--- src/rtl/simplified_fp_pkg.sv ---
// Shared definitions for the 13-bit simplified floating-point format:
// 1 sign bit, 4-bit unsigned exponent, 8-bit normalized fraction.
package simplified_fp_pkg;

   localparam int unsigned EXP_W  = 4;
   localparam int unsigned FRAC_W = 8;
   localparam int unsigned W      = 1 + EXP_W + FRAC_W;
   localparam int unsigned KEY_W  = EXP_W + FRAC_W;

   typedef logic [W-1:0]      fp_t;
   typedef logic [EXP_W-1:0]  exp_t;
   typedef logic [FRAC_W-1:0] frac_t;
   typedef logic [KEY_W-1:0]  key_t;

   function automatic logic fp_sign(input fp_t x);
      return x[W-1];
   endfunction

   function automatic exp_t fp_exp(input fp_t x);
      return x[W-2:FRAC_W];
   endfunction

   function automatic frac_t fp_frac(input fp_t x);
      return x[FRAC_W-1:0];
   endfunction

   // A zero fraction means zero, whatever the exponent or sign.
   function automatic logic is_zero(input fp_t x);
      return fp_frac(x) == '0;
   endfunction

   // Magnitude key {exp, frac}; zeros collapse to 0 so +0 == -0.
   function automatic key_t fp_key(input fp_t x);
      return is_zero(x) ? '0 : {fp_exp(x), fp_frac(x)};
   endfunction

endpackage

--- src/rtl/simplified_fp_gt_if.sv ---
// Operand/result bundle for the simplified FP greater-than comparator.
interface simplified_fp_gt_if #(
   parameter int unsigned W = simplified_fp_pkg::W
);
   logic         in_valid;
   logic [W-1:0] a;
   logic [W-1:0] b;
   logic         gt;
   logic         out_valid;

   modport master (output in_valid, a, b, input gt, out_valid);
   modport slave  (input in_valid, a, b, output gt, out_valid);
endinterface

--- src/rtl/simplified_fp_gt_mag_cmp.sv ---
// Combinational unsigned magnitude-key comparator.
module fp_mag_cmp #(
   parameter int unsigned KEY_W = simplified_fp_pkg::KEY_W
) (
   input  logic [KEY_W-1:0] ka,
   input  logic [KEY_W-1:0] kb,
   output logic             k_gt,
   output logic             k_lt
);

   // Plain unsigned ordering of the two keys.
   always_comb begin
      k_gt = (ka > kb);
      k_lt = (ka < kb);
   end

endmodule

--- src/rtl/simplified_fp_gt.sv ---
// Registered "a > b" for the simplified FP format, one cycle of latency.
module simplified_fp_gt #(
   parameter int unsigned EXP_W  = simplified_fp_pkg::EXP_W,
   parameter int unsigned FRAC_W = simplified_fp_pkg::FRAC_W
) (
   input  logic             clk,
   input  logic             reset,
   simplified_fp_gt_if.slave bus
);
   import simplified_fp_pkg::*;

   localparam int unsigned MAG_W = EXP_W + FRAC_W;

   logic             za, zb, sa, sb;
   logic [MAG_W-1:0] ka, kb;
   logic             k_gt, k_lt;
   logic             gt_d;

   // Field split with zero operands forced to key 0.
   always_comb begin
      za = is_zero(bus.a);
      zb = is_zero(bus.b);
      sa = fp_sign(bus.a);
      sb = fp_sign(bus.b);
      ka = fp_key(bus.a);
      kb = fp_key(bus.b);
   end

   fp_mag_cmp #(.KEY_W(MAG_W)) u_mag_cmp (
      .ka   (ka),
      .kb   (kb),
      .k_gt (k_gt),
      .k_lt (k_lt)
   );

   // Sign steering: a signed zero against a nonzero of the opposite sign is
   // still ordered correctly by the sign test, so only both-zero is special.
   always_comb begin
      gt_d = 1'b0;
      if (za && zb)
         gt_d = 1'b0;
      else if (sa != sb)
         gt_d = ~sa;
      else if (!sa)
         gt_d = k_gt;
      else
         gt_d = k_lt;
   end

   // Output registers; gt holds while no new operands arrive.
   always_ff @(posedge clk or posedge reset) begin
      if (reset) begin
         bus.gt        <= 1'b0;
         bus.out_valid <= 1'b0;
      end else begin
         bus.out_valid <= bus.in_valid;
         if (bus.in_valid)
            bus.gt <= gt_d;
      end
   end

endmodule

--- src/flat_wrapper.sv ---
// flat-port wrapper written by rule: the top's interface ports become plain ports
module simplified_fp_gt_flat import simplified_fp_pkg::*;
#(
   parameter int unsigned EXP_W  = simplified_fp_pkg::EXP_W,
   parameter int unsigned FRAC_W = simplified_fp_pkg::FRAC_W
)
  (clk, reset, bus_in_valid, bus_a, bus_b, bus_gt, bus_out_valid);
  simplified_fp_gt_if #(.W(13)) bus_i ();
  input  logic clk;
  input  logic reset;
  input wire logic [$bits(bus_i.in_valid)-1:0] bus_in_valid;
  input wire logic [$bits(bus_i.a)-1:0] bus_a;
  input wire logic [$bits(bus_i.b)-1:0] bus_b;
  output wire logic [$bits(bus_i.gt)-1:0] bus_gt;
  output wire logic [$bits(bus_i.out_valid)-1:0] bus_out_valid;
  assign bus_i.in_valid = bus_in_valid;
  assign bus_i.a = bus_a;
  assign bus_i.b = bus_b;
  assign bus_gt = bus_i.gt;
  assign bus_out_valid = bus_i.out_valid;
  simplified_fp_gt #(.EXP_W(EXP_W), .FRAC_W(FRAC_W)) u_core (.clk(clk), .reset(reset), .bus(bus_i));
endmodule
--- config.mk ---
export PLATFORM = asap7
export DESIGN_NAME = simplified_fp_gt_flat
export DESIGN_NICKNAME = d
export VERILOG_FILES = /design/src/rtl/simplified_fp_pkg.sv /design/src/rtl/simplified_fp_gt_if.sv /design/src/rtl/simplified_fp_gt_mag_cmp.sv /design/src/rtl/simplified_fp_gt.sv /design/src/flat_wrapper.sv
export SDC_FILE = /design/constraint.sdc
export NUM_CORES = 1
export LEC_CHECK = 0
export ABC_AREA = 1
export BUFFER_PORTS_ARGS = -buffer_cell BUFx2_ASAP7_75t_R
export CORE_ASPECT_RATIO = 1.2
export CORE_UTILIZATION = 45
export CORNER = TC
export DETAILED_ROUTE_END_ITERATION = 10
export PLACE_DENSITY = 0.72
export SYNTH_ARGS = -nofsm -noshare
export SYNTH_HDL_FRONTEND = slang
export SYNTH_SLANG_ARGS = --single-unit
--- constraint.sdc ---
# times in ps, capacitances in fF
create_clock -name clk -period 250 [get_ports clk]
set_clock_uncertainty 20 [all_clocks]
set_input_delay 12.5 -clock clk [delete_from_list [all_inputs] [get_ports clk]]
set_output_delay 12.5 -clock clk [all_outputs]
set_load 2 [all_outputs]
Yosys cells after proc, flatten, opt, wreduce, memory -nomap -nowiden
Cells that the tools add are included.

operators by class
  multiplexer cells = 5
  eq/ne operators = 1
  bitwise logic cells = 1
  reduce and logical (&&, ||, !) cells = 3
  order comparisons = 2

operator list
  operator             number
  $mux W12             2
  $logic_not A8 Y1     2
  $gt A12 B12 Y1       1
  $lt A12 B12 Y1       1
  $mux W1              3
  $logic_and A1 B1 Y1  1
  $ne A1 B1 Y1         1
  $not A1 Y1           1

storage, ports and cells
  logic and storage cells = 14
  output and inout port bits = 2
  input bits = 29
  bits in registers = 2

Logic depth before layout (Yosys ltp)
Gate-level depths: netlist of the first run.

  depth in word-level cells = 6
  depth in mapped cells = 12
  depth with buffers taken out = 12

By module
A second synthesis of the first run with hierarchy kept.

second synthesis, totals
  cell total of the unflattened synthesis = 116
  area total of the unflattened synthesis = 12.087 sq um

modules (own cells, without submodules)
  module            times used  cells an instance  area each (sq um)  sequential area each (sq um)
  fp_mag_cmp        1           79                 8.529              0.000
  simplified_fp_gt  1           37                 3.558              0.758

Least setup slack after synthesis of the first run
Ideal clock, no wire load.

  kind = in2reg
  start point = in bus_b[2]
  end point = reg u_core.bus.gt (netlist name)
  buffers on the path = 0
  arrival = 192.2 ps
  stages on the path = 10
  required time = 207.0 ps
  library setup time = 23.0 ps
  setup slack = 14.8 ps
  path through = NOR2x1 NAND2x2 OAI21x1 XOR2x1 NOR2x2 NAND2x2 NOR2x1 NAND2x1 AOI21x1 OAI21x1

on the way
  longest elaborated chain between the ends = 6
  elaborated cells between the ends (all ways) = 8
  classes of those cells = 2 x order compare; 4 x mux; 2 x reduce/logical

ends and longest elaborated chain
  element                                                  RTL line                                                        RTL
  start: declaration                                       flat_wrapper.sv:13                                              input wire logic [$bits(bus_i.b)-1:0] bus_b;
  $logic_not A8 Y1                                         simplified_fp_pkg.sv:29                                         return fp_frac(x) == '0;
  $mux W12                                                 simplified_fp_pkg.sv:34                                         return is_zero(x) ? '0 : {fp_exp(x), fp_frac(x)};
  $gt A12 B12 Y1 / $lt A12 B12 Y1 (equally long branches)  simplified_fp_gt_mag_cmp.sv:13, simplified_fp_gt_mag_cmp.sv:14
  $mux W1                                                  simplified_fp_gt.sv:44                                          else if (!sa)
  $mux W1                                                  simplified_fp_gt.sv:42                                          else if (sa != sb)
  $mux W1 *                                                simplified_fp_gt.sv:40                                          if (za && zb)

Every way passes the cells marked *; elsewhere a longest branch is shown, timed or not.
A chain may end at the register's enable or synchronous reset.

Worst setup path in the final report of the first run
  start point = in bus_b[2]
  end point = reg u_core.bus.gt (netlist name)

on the way
  longest elaborated chain between the ends = 6
  elaborated cells between the ends (all ways) = 8
  classes of those cells = 2 x order compare; 4 x mux; 2 x reduce/logical

ends and longest elaborated chain
  element                                                  RTL line
  $logic_not A8 Y1                                         simplified_fp_pkg.sv:29
  $mux W12                                                 simplified_fp_pkg.sv:34
  $gt A12 B12 Y1 / $lt A12 B12 Y1 (equally long branches)  simplified_fp_gt_mag_cmp.sv:13, simplified_fp_gt_mag_cmp.sv:14
  $mux W1                                                  simplified_fp_gt.sv:44
  $mux W1                                                  simplified_fp_gt.sv:42
  $mux W1 *                                                simplified_fp_gt.sv:40

Marks and branches as above.

==> flow_results.org, run 1 <==
** Setup path
- CP Max Fanout :: 5
- The worst register-to-register path has a setup slack of 113 ps.
- At the worst endpoint, the required time is 242 ps.
- In this run the critical register-to-register path is captured at u_core.bus.gt.
- Measured in cells, the most critical reg-to-reg path has a length of 2.
- By startpoint and endpoint, the worst setup path is classified as in2reg.
- The startpoint identified for the worst register-to-register timing path is u_core.bus.gt.
- STA classifies the critical path endpoint as a flip-flop.
- STA classifies the critical path startpoint as an input pin.
- For the worst setup path, the data arrival time is 227 ps.

** Die
- Effective utilization at floorplan :: 47.2%
- The region available for standard cell placement spans 25.1 sq um.
- The die is 6.68 um wide.
- I/O pin cnt :: 31
- From bottom edge to top edge, the die measures 7.62 um.
- The die covers 50.9 sq um.
- Number of placement rows :: 20

** Clock network
- In this run, post-CTS hold repair placed 8 buffers.
- CTS built an H-tree with a depth of 1.
- Clock-pin slew was measured on the worst setup and hold paths at 8 ps.
- TritonCTS built the clock tree.
- Clock sink total :: 2
- Number of buffers added by the clock tree synthesis step :: 3
- The cell sitting at the root of the clock tree is a BUFx2.
- In this run, post-CTS repair resized a total of 0 instances.
- Clk buf depth :: 2
- # Post-CTS Setup Buffers :: 0
- For the worst-skew pair, the clock arrives at the later sink with an insertion delay of 33 ps.

** Logic synthesis
- After synthesis, the cell types taking the most area are OAI21x1 (12%), NOR2x2 (8.6%), NAND2x1 (8.1%), NOR2x1 (8.1%), INVx1 (7.8%).
- After synthesis the netlist holds a flip-flop and latch count of 2.
- Average footprint of a synthesized cell :: 0.109 sq um
- After synthesis, flip-flops and latches occupy 6.40% of the total area.
- Number of instances in the synthesized netlist :: 109
- After synthesis, the largest area contributor takes up 11.8% of total cell area.
- Yosys warns :: 1
- Number of distinct standard cells referenced by the synthesized netlist :: 26
- The cell area that synthesis handed to floorplanning was 11.8 sq um.
- The largest total area in the synthesized netlist belongs to OAI21x1.

** STA
- Of the available clock period, the critical path in the final layout requires 94.1%.
- Final setup violating endpoints :: 0
- The number of max-slew violations in the final report was 0.
- FMAX :: 4250 MHz
- RSZ-0062 raised after global routing :: false
- The worst path needs 235 ps of the cycle, external delays included.
- The final hold violation count is 0.
- Smallest setup slack after layout :: 14.8 ps
- Worst-Margin Slew :: 50.4 ps
- Worst rel slew slack :: 84.3%

** Power and ir drop
- Power per standard cell area :: 5150 nW/um^2
- For this design the total switching power over the nets is 38.8 uW.
- Net switching fraction of the power :: 43.9%
- Combinational power share :: 69.6%
- Leakage power :: 0.0119 uW
- Per report_power, the sequential group accounts for 10.5% of the total.
- The clock network burns 19.8% of the power.
- IR analysis of the VDD net gives a maximum drop of 1.77 mV.
- Internal power consumption :: 49.5 uW

** Finish
- Non-filler instance count after layout :: 203
- The post-route netlist has 51.5% of its cells at a drive strength greater than 1.
- The library cells used most frequently in the layout, excluding fill and tap cells, are BUFx2 (42), INVx1 (21), OAI21x1 (12).
- Number of diodes :: 0
- Leading cell type in the layout, fill and taps excluded :: BUFx2
- Finished Core Util :: 68.3%
- Area Overhead vs Synth :: 44.7%
- Layout net count :: 194

** Route
- The detailed router finished its first iteration with 6 violations.
- Before antenna repair, the detailed router went through 3 iterations.
- Average wire per cell in the routed design :: 1.05 um
- Once detail routing completed, the nets flagged for antenna violations numbered 0.
- DRT Wirelength :: 214 um
- After detailed routing, the number of remaining DRC violations is 0.
- In the routed layout, each cell is associated on average with a via count of 4.88.
- Summing over every cut layer, the via total after detailed routing is 990.

** GRT
- Maximum number of pins on one net before global-route repair :: 6
- Global routing usage summed across all routing layers :: 5.76%
- The first global-routing pass estimated 388 um of wire.
- Vias in the first global route :: 1143
- Leftover overflow at the end of global routing :: 0

** Place
- Port bufs :: 30
- Weighted congestion reported at the end of routability-driven placement :: 0.474
- Place WS :: -21.5 ps
- Counting tap cells, the placed design contains a total of 191 instances.
- Half-perimeter wire length after detailed placement :: 209 um

** Status
- Result of the run :: completed

** Job
- The tool flagged a number of max-cap violations equal to 0.

** Worst hold path
- In this run the most critical hold path is launched from bus_a[12].
- Hold/Removal Path Class :: in2reg
- Sink of the worst hold path :: u_core.bus.gt
- Instance count along the most critical hold path :: 5
[worst max-delay path by stage]
stage / end / startpoint / slack (ps)
after global routing: u_core.bus.gt / bus_b[2] / 6
final: u_core.bus.gt / bus_b[2] / 15
after detailed placement: u_core.bus.gt / bus_b[2] / -22
after CTS: u_core.bus.gt / bus_b[2] / 15
after global placement: u_core.bus.gt / bus_b[2] / -15
after floorplan: u_core.bus.gt / bus_b[2] / 15
[state kept, by name, indices dropped and copies added, names as in the netlist]
name and count:
u_core.bus.gt 1, u_core.bus.out_valid 1
[cell type report]
type	instances	area, sq um
Fill cell	149	7.95
Inverter	23	1.04
Tap cell	40	1.17
Sequential cell	2	0.758
Clock buffer	3	0.219
Tie cell	2	0.0875
Timing Repair Buffer	50	3.86
Multi-Input combinational cell	83	10.0
[power groups by stage]
stage	clock (uW)	combinational (uW)	sequential (uW)
2_1_floorplan	0	39.7	9.27
3_5_place_dp	0	59.6	9.39
3_3_place_gp	0	58.7	9.32
6_report	17.5	61.5	9.29
4_1_cts	17.7	61.7	9.31
5_1_grt	18.2	64.4	9.33
[cell usage after synthesis]
cell type and instances:
AND2x2 2, OR2x2 5, NOR2x2 7, OAI21x1 12, AOI22x1 3, INVx1 21, DFFASRHQNx1 2, XOR2x2 2
OR3x1 1, AO22x1 1, XNOR2x2 4, XOR2x1 2, INVx2 2, OA211x2 1, NAND2x2 6, NOR3x1 2
NAND3x2 1, NAND3x1 1, MAJx2 1, AOI21x1 7, NAND2x1 11, AND4x1 1, AOI211x1 1, TIEHIx1 1
NOR2x1 11, AO21x1 1
[stage by stage]
stage | power, uW | hold slack, ps | area (sq um) | setup TNS [ps]
final | 88.3 | 5.09 | 17.1 | 0
after CTS | 88.8 | 0.0655 | 17.1 | 0
after global routing | 92.0 | 6.29 | 17.1 | 0
after floorplan | 48.9 | -23.5 | 11.9 | 0
after global placement | 68.0 | -5.98 | 16.3 | -15.1
after detailed placement | 68.9 | -5.77 | 16.3 | -21.5
[worst max-delay path: stages]
cell and delay (ps):
BUFx2 18, NOR2x1 17, NAND2x2 23, OAI21x1 25, XOR2x1 35, NOR2x2 18, AOI21x1 17, INVx2 10
NOR2x1 12, NAND2x1 13, AOI21x1 12, OAI21x1 14
[metal layers]
metal | track usage (%) | vias to the layer above | wire, um
M3 | 13.4 | 38 | 118
M5 | 2.57 | 0 | 14
M6 | 0 | 0 | 0
M2 | 9.50 | 489 | 64
M1 | - | 444 | -
M4 | 2.21 | 19 | 17
M7 | 0 | - | 0
[kinds of logic (layout without fill, tap and decap cells)]
logic type | Yosys count | count (layout) | share of synthesized area, %
AOI/OAI and AO/OA | 26 | 26 | 26.7
buffers and inverters | 23 | 76 | 8.74
and+or+nand+nor | 48 | 48 | 45.6
xor gates and xnor gates | 8 | 8 | 11.1
adders and majority gates | 1 | 1 | 1.11
DFF | 2 | 2 | 6.40
other | 1 | 2 | 0.369
No activity file was read; power rests on OpenSTA's default activity.
==> run 2, diff against run 1 <==
- SETUP_SLACK_MARGIN: default -> 30.0
==> run 2 against run 1 <==
Effect of this change: via count up 2.5%; critical path type unchanged; global-route usage up 0.85 points; combinational power up 16%; critical endpoint unchanged; clock power about the same.
==> flow_results.org, run 2 (synthesis gave the netlist of run 1 again) <==
** Finish
- Layout net count :: 194
- Sequential cell area :: 0.758 sq um
- With fillers left out, the area of the finished cells amounts to 19.1 sq um.
- Largest registers :: u_core.bus.gt: 1 flops, u_core.bus.out_valid: 1 flops
- Of the cells placed in the final design, the portion with a size suffix greater than 1 is 53.4%.
- The repair_antennas step left the layout with diodes totalling 0.
- Area of the multi-input gates :: 10.2 sq um
- In the layout the commonest cells are BUFx2 (26), INVx1 (21), BUFx3 (15).
- Leading cell type in the layout, fill and taps excluded :: BUFx2
- Area Overhead vs Synth :: 61.5%
- The filler cells instantiated in the layout total 135.

** Route
- Detailed routing placed a total of 143 um of wire on M3.
- Once detail routing completed, the nets flagged for antenna violations numbered 0.
- Detailed-router iteration count before antenna repair :: 2
- After detailed routing, the number of remaining DRC violations is 0.
- M2 wire length :: 77 um
- Dividing the detail-routed wire length by the instance count gives 1.26 um.
- Wire segments on M4 add up to 14 um in the final route.
- After detailed routing, no signal wire sits above M5.
- For this block, the routed nets add up to 255 um of wire.
- Avg Vias per Cell :: 5.00
- In this run, the number of DRC markers left after iteration 0 of detailed routing was 13.
- Across all layers, the routed design uses 1015 vias.

** Setup path
- The setup path with the least slack is of type in2reg.
- The worst setup path is launched from an input pin.
- Data on the critical path is required at its endpoint by 243 ps.
- Cell type of the slowest stage on the worst timing path :: XOR2x2
- Traced cell by cell, the critical path runs through BUFx3 > NOR2x2 > NAND2x2 > OAI21x1 > XOR2x2 > NOR2x1 > NAND2x2 > NOR3x1 > NOR2x1 > OAI21x1 > OAI21x1.
- Most Frequent Cell on Critical Path :: OAI21x1
- STA puts the critical path data arrival time at 212 ps.
- On the worst path, the slowest cell contributes a delay of 38 ps.
- STA classifies the critical path endpoint as a flip-flop.
- Along the worst path, the maximum fanout reaches 4.

** Place
- Place WS :: -19.5 ps
- Placed inst area :: 16.2 sq um
- Buffers placed on the I/O ports in this run total 30.
- Half-perimeter wire length after detailed placement :: 217 um
- The congestion estimate from routability-driven global placement came to 0.496.

** Power and ir drop
- Net switching fraction of the power :: 40.8%
- Design Power :: 98.2 uW
- Sequential cells account for 9.4% of the total power.
- Dividing total power by cell area gives a power density of 5140 nW/um^2.
- Leakage power :: 0.0154 uW
- The worst-case IR drop observed on VDD is 3.10 mV.
- Combinational power share :: 72.6%
- Internal power consumption :: 58.1 uW
- Summed over all nets, the switching power comes to 40.0 uW.
- Per report_power, the clock group accounts for 18.0% of the total.

** Die
- The die is 6.68 um wide.
- From bottom edge to top edge, the die measures 7.62 um.
- Number of placement rows :: 20
- Core outline area :: 25.1 sq um
- I/O pin cnt :: 31
- Effective utilization at floorplan :: 47.2%
- The floorplan step defined a die boundary enclosing 50.9 sq um.

** Worst hold path
- Hold/Removal Path Class :: in2reg

** STA
- Headroom to the max-slew limit came out at 84.5%.
- Final setup violating endpoints :: 0
- The number of max-slew violations in the final report came to 0.
- FMAX :: 4560 MHz
- Across all hold checks on the routed design, the worst slack comes to 4.31 ps.
- Min Clock Period, post-route :: 219 ps
- At the pin with the least slew margin, the transition time is 49.5 ps.
- After layout, the worst setup slack is 30.5 ps.
- Setup repair after global routing could not meet its margin everywhere.
- After routing, the total negative slack on setup checks comes to 0 ps.
- Dividing the final minimum period by the clock period gives 87.8%.
- The final hold violation count came to 0.

** GRT
- The number of global-route vias before repair came to 1116.
- Across every metal layer, demand over resource in global routing totals 6.61%.
- First-pass GRT wire length :: 433 um
- Entering global routing, the biggest net connects 6 pins.
- Leftover overflow at the end of global routing :: 0

** Clock network
- CTS built an H-tree with a depth of 1.
- Clock sink total :: 2
- Root Driver :: BUFx2
- Clock Latency Late Sink :: 33 ps
- Clk buf depth :: 2
- TritonCTS built the clock tree.
- After clock tree synthesis, the clock-pin slew on the worst setup and hold paths is 7 ps.
- Buffers inserted during clock tree synthesis total 3.

** Job
- Reported max-cap violation count :: 0

** Status
- The flow ran to the end, and the final reports show no timing, DRC or antenna violations.
==> run 2: final cells by class <==
type | count | share of cell area [%]
Sequential cell | 2 | 3.97
Multi-Input combinational cell | 83 | 53.2
Timing Repair Buffer | 50 | 29.7
Tap cell | 40 | 6.10
Tie cell | 2 | 0.458
Clock buffer | 3 | 1.14
Inverter | 23 | 5.42
==> run 2: final timing paths <==
path	from	to	slack [ps]	cells past startpoint
setup / recovery	bus_a[1]	u_core.bus.gt	31	11
hold / removal	bus_a[12]	u_core.bus.gt	4	5
setup reg to reg	u_core.bus.gt	u_core.bus.gt	117	2
hold reg to reg	u_core.bus.gt	u_core.bus.gt	49	2
max in group asynchronous	reset	u_core.bus.gt	186	5
min in group asynchronous	reset	u_core.bus.out_valid	9	5
==> run 2: stage by stage <==
stage	utilization [%]	instances
final	76.2	203
after global routing	76.2	203
after CTS	74.0	203
after floorplan	-	110
after detailed placement	64.5	190
after global placement	64.5	190
==> run 2: metal layers <==
| layer | track usage (%) | up-vias |
|---|---|---|
| M1 | - | 444 |
| M3 | 15.3 | 44 |
| M7 | 0 | - |
| M6 | 0 | 0 |
| M2 | 11.4 | 502 |
| M5 | 3.32 | 0 |
| M4 | 1.61 | 25 |
==> run 2: power by group through the flow <==
stage / registers (uW) / logic, uW / clock network [uW]
floorplan: 9.27 / 39.6 / 0
global placement: 9.32 / 58.3 / 0
detailed placement: 9.30 / 59.2 / 0
CTS: 9.22 / 69.0 / 17.7
global route: 9.26 / 74.4 / 18.5
finish: 9.20 / 71.3 / 17.7
==> run 2: timing repair <==
action / 4_1_cts / 5_1_grt
setup buffers: 1 / 0
hold buffers: 9 / 0
gates resized for setup: 41 / 9
pin swaps: 24 / 17
endpoints found under the hold margin: 4 / 0
endpoints found under the setup margin: 1 / 1
==> run 2: critical path, delay by kind of cell <==
kind / cells / cell delay [ps]
simple gates: 6 / 100
xor+xnor: 1 / 38
buf+inv: 1 / 16
compound gates: 3 / 43
==> run 3, diff against run 2 <==
- BUFFER_PORTS_ARGS: -buffer_cell BUFx2_ASAP7_75t_R -> -buffer_cell BUFx3_ASAP7_75t_R
- SLEW_MARGIN: default -> 20
- clock period: 250 -> 240 ps (I/O delays scaled with it)
==> run 3 against run 2 <==
Effect of this change: clock power about the same; sequential share of layout area hardly changed; register-to-register slack worse by 12 ps; core utilization up 0.23 points; sequential cell count stayed put; sequential power grew 4.8%; highest routed layer unchanged.
==> flow_results.org, run 3 (synthesis gave the netlist of run 1 again) <==
** Route
- Dividing the detail-routed via count by the number of cells gives 5.10.
- DRT Wirelength :: 243 um
- Via count :: 1050
- Detailed-router iteration count before antenna repair :: 2
- The detail route stage leaves a number of antenna-violating nets equal to 0.
- First DRT Iteration DRCs :: 5
- For this run, design rule violations remaining after detail routing come to 0.
- Average wire per cell in the routed design :: 1.18 um

** STA
- Setup repair after global routing could not meet its margin everywhere.
- Worst rel slew slack :: 84.4%
- Setup violations remaining at the end of the flow were counted as 0.
- Number of max-slew violations in the final report :: 0
- Timing would allow up to 4520 MHz.
- The worst path uses 92.1% of the clock period.
- Worst-Margin Slew :: 50.1 ps
- Count of final hold-check violations :: 0
- Min Clock Period, post-route :: 221 ps

** Clock network
- Clock-pin slew was measured on the worst setup and hold paths at 7 ps.
- TritonCTS clock tree :: done
- Number of buffers added by the clock tree synthesis step :: 3
- Clock sink total :: 2
- The clock passes through at most 2 buffers.
- Clock Latency Late Sink :: 33 ps
- In this run the number of H-tree levels came out at 1.
- The root buffer cell chosen for the clock tree is BUFx2.

** Power and ir drop
- In this run the static leakage power is 0.0156 uW.
- Power per standard cell area :: 5340 nW/um^2
- IR analysis of the VDD net gives a maximum drop of 2.68 mV.

** Setup path
- STA classifies the critical path endpoint as a flip-flop.
- CP Data Required Time :: 233 ps
- Setup Crit Path Kind :: in2reg
- Data arrival time at the worst-slack endpoint :: 214 ps
- Worst setup SP type :: input pin
- CP Max Fanout :: 4

** Finish
- Area Overhead vs Synth :: 61.9%
- The largest registers in the layout are u_core.bus.gt: 1 flops, u_core.bus.out_valid: 1 flops.
- Share of cells above drive strength 1 :: 53.6%
- Finished Core Util :: 76.5%
- Design Area, Final :: 19.2 sq um
- The number of antenna diodes in the final layout is 0.
- Leading cell type in the layout, fill and taps excluded :: BUFx3
- At the end of the flow, the number of nets in the layout was 197.
- Leaving out fill and tap cells, the most frequent cells in the layout are BUFx3 (36), INVx1 (21), OAI21x1 (12), BUFx2 (12), NAND2x1 (11).

** Die
- The die is 6.68 um wide.
- I/O pin cnt :: 31
- Total Die Area :: 50.9 sq um
- Die boundary height :: 7.62 um
- Row generation in the floorplan step produced 20 rows.
- After floorplanning, the core was sized to cover 25.1 sq um.
- Once the floorplan was initialized, standard cells occupied 47.2% of the core.

** GRT
- After global routing the overflow that remains totals 0.
- Global routing used 6.43% of the available tracks.
- The first global-routing pass estimated 420 um of wire.
- Entering global routing, the biggest net connects 6 pins.
- Vias in the first global route :: 1086

** Place
- Placed inst area :: 17.0 sq um
- Weighted congestion reported at the end of routability-driven placement :: 0.483
- Input and output buffers added on the ports amount to 30.
- Half-perimeter wire length after detailed placement :: 217 um

** Job
- The tool flagged a number of max-cap violations equal to 0.

** Worst hold path
- The worst hold path belongs to the class in2reg.

** Status
- Result of the run :: completed
==> run 3: cell types whose count changed in the layout (fill, tap and decap cells not counted) <==
cell | previous run | this run
BUFx12f | 8 | 7
NAND2x2 | 7 | 6
NAND2x1 | 10 | 11
BUFx3 | 15 | 36
BUFx2 | 26 | 12
BUFx6f | 4 | 1
==> run 3: repair_timing <==
action / 4_1_cts / 5_1_grt
gates resized for setup: 17 / 7
hold buffers: 9 / 0
setup buffers: 0 / 0
endpoints found under the setup margin: 1 / 1
gates cloned: 0 / 0
pin swaps: 13 / 18
endpoints found under the hold margin: 4 / 0
==> run 3: worst paths after layout <==
kind | slack [ps] | cells past startpoint | startpoint | end
worst max-delay path | 19 | 11 | bus_a[1] | u_core.bus.gt
worst min-delay path | 3 | 5 | bus_a[12] | u_core.bus.gt
worst max register to register | 105 | 2 | u_core.bus.gt | u_core.bus.gt
worst min register to register | 51 | 2 | u_core.bus.gt | u_core.bus.gt
max in group asynchronous | 177 | 5 | reset | u_core.bus.out_valid
min in group asynchronous | 8 | 5 | reset | u_core.bus.gt
==> run 3: power by group <==
| group | switching, uW | internal (uW) | total, uW |
|---|---|---|---|
| Sequential | 0.468 | 9.17 | 9.64 |
| Combinational | 35.1 | 39.7 | 74.8 |
| Clock | 5.45 | 12.4 | 17.9 |
==> run 3: layout make-up <==
| type | count | area, sq um |
|---|---|---|
| multi-input combinational | 83 | 10.1 |
| fill | 139 | 5.90 |
| timing repair buffer | 53 | 5.79 |
| tap | 40 | 1.17 |
| inverter | 23 | 1.04 |
| sequential | 2 | 0.758 |
| clock buffer | 3 | 0.219 |
| tie | 2 | 0.0875 |
==> run 3: per-stage QoR <==
step                      instances  setup WS (ps)  hold WS, ps  TNS [ps]  power (uW)
after floorplan                 110           8.32        -24.0         0        50.9
after global placement          194          -20.1        -7.92     -20.1        75.1
after detailed placement        194          -24.1        -7.50     -24.1        75.9
after CTS                       206           14.0         2.54         0        99.7
after global routing            206           10.1         4.70         0         106
final                           206           18.8         3.10         0         102
==> run 3: critical path, stage by stage <==
cell and delay [ps]:
BUFx3 16, NOR2x2 14, NAND2x2 19, OAI21x1 19, XOR2x2 40, NOR2x2 15
NAND2x2 20, NOR2x1 15, NAND2x1 15, AOI21x1 13, OAI21x1 13
==> run 3: layer usage <==
metal	vias to the layer above	routed length, um	global-route usage, %	share of wire [%]
M7	-	0	0	0
M4	25	19	2.72	7.8
M3	44	132	14.5	54
M1	450	-	-	-
M2	531	70	10.2	29
M6	0	0	0	0
M5	0	20	3.73	8.2
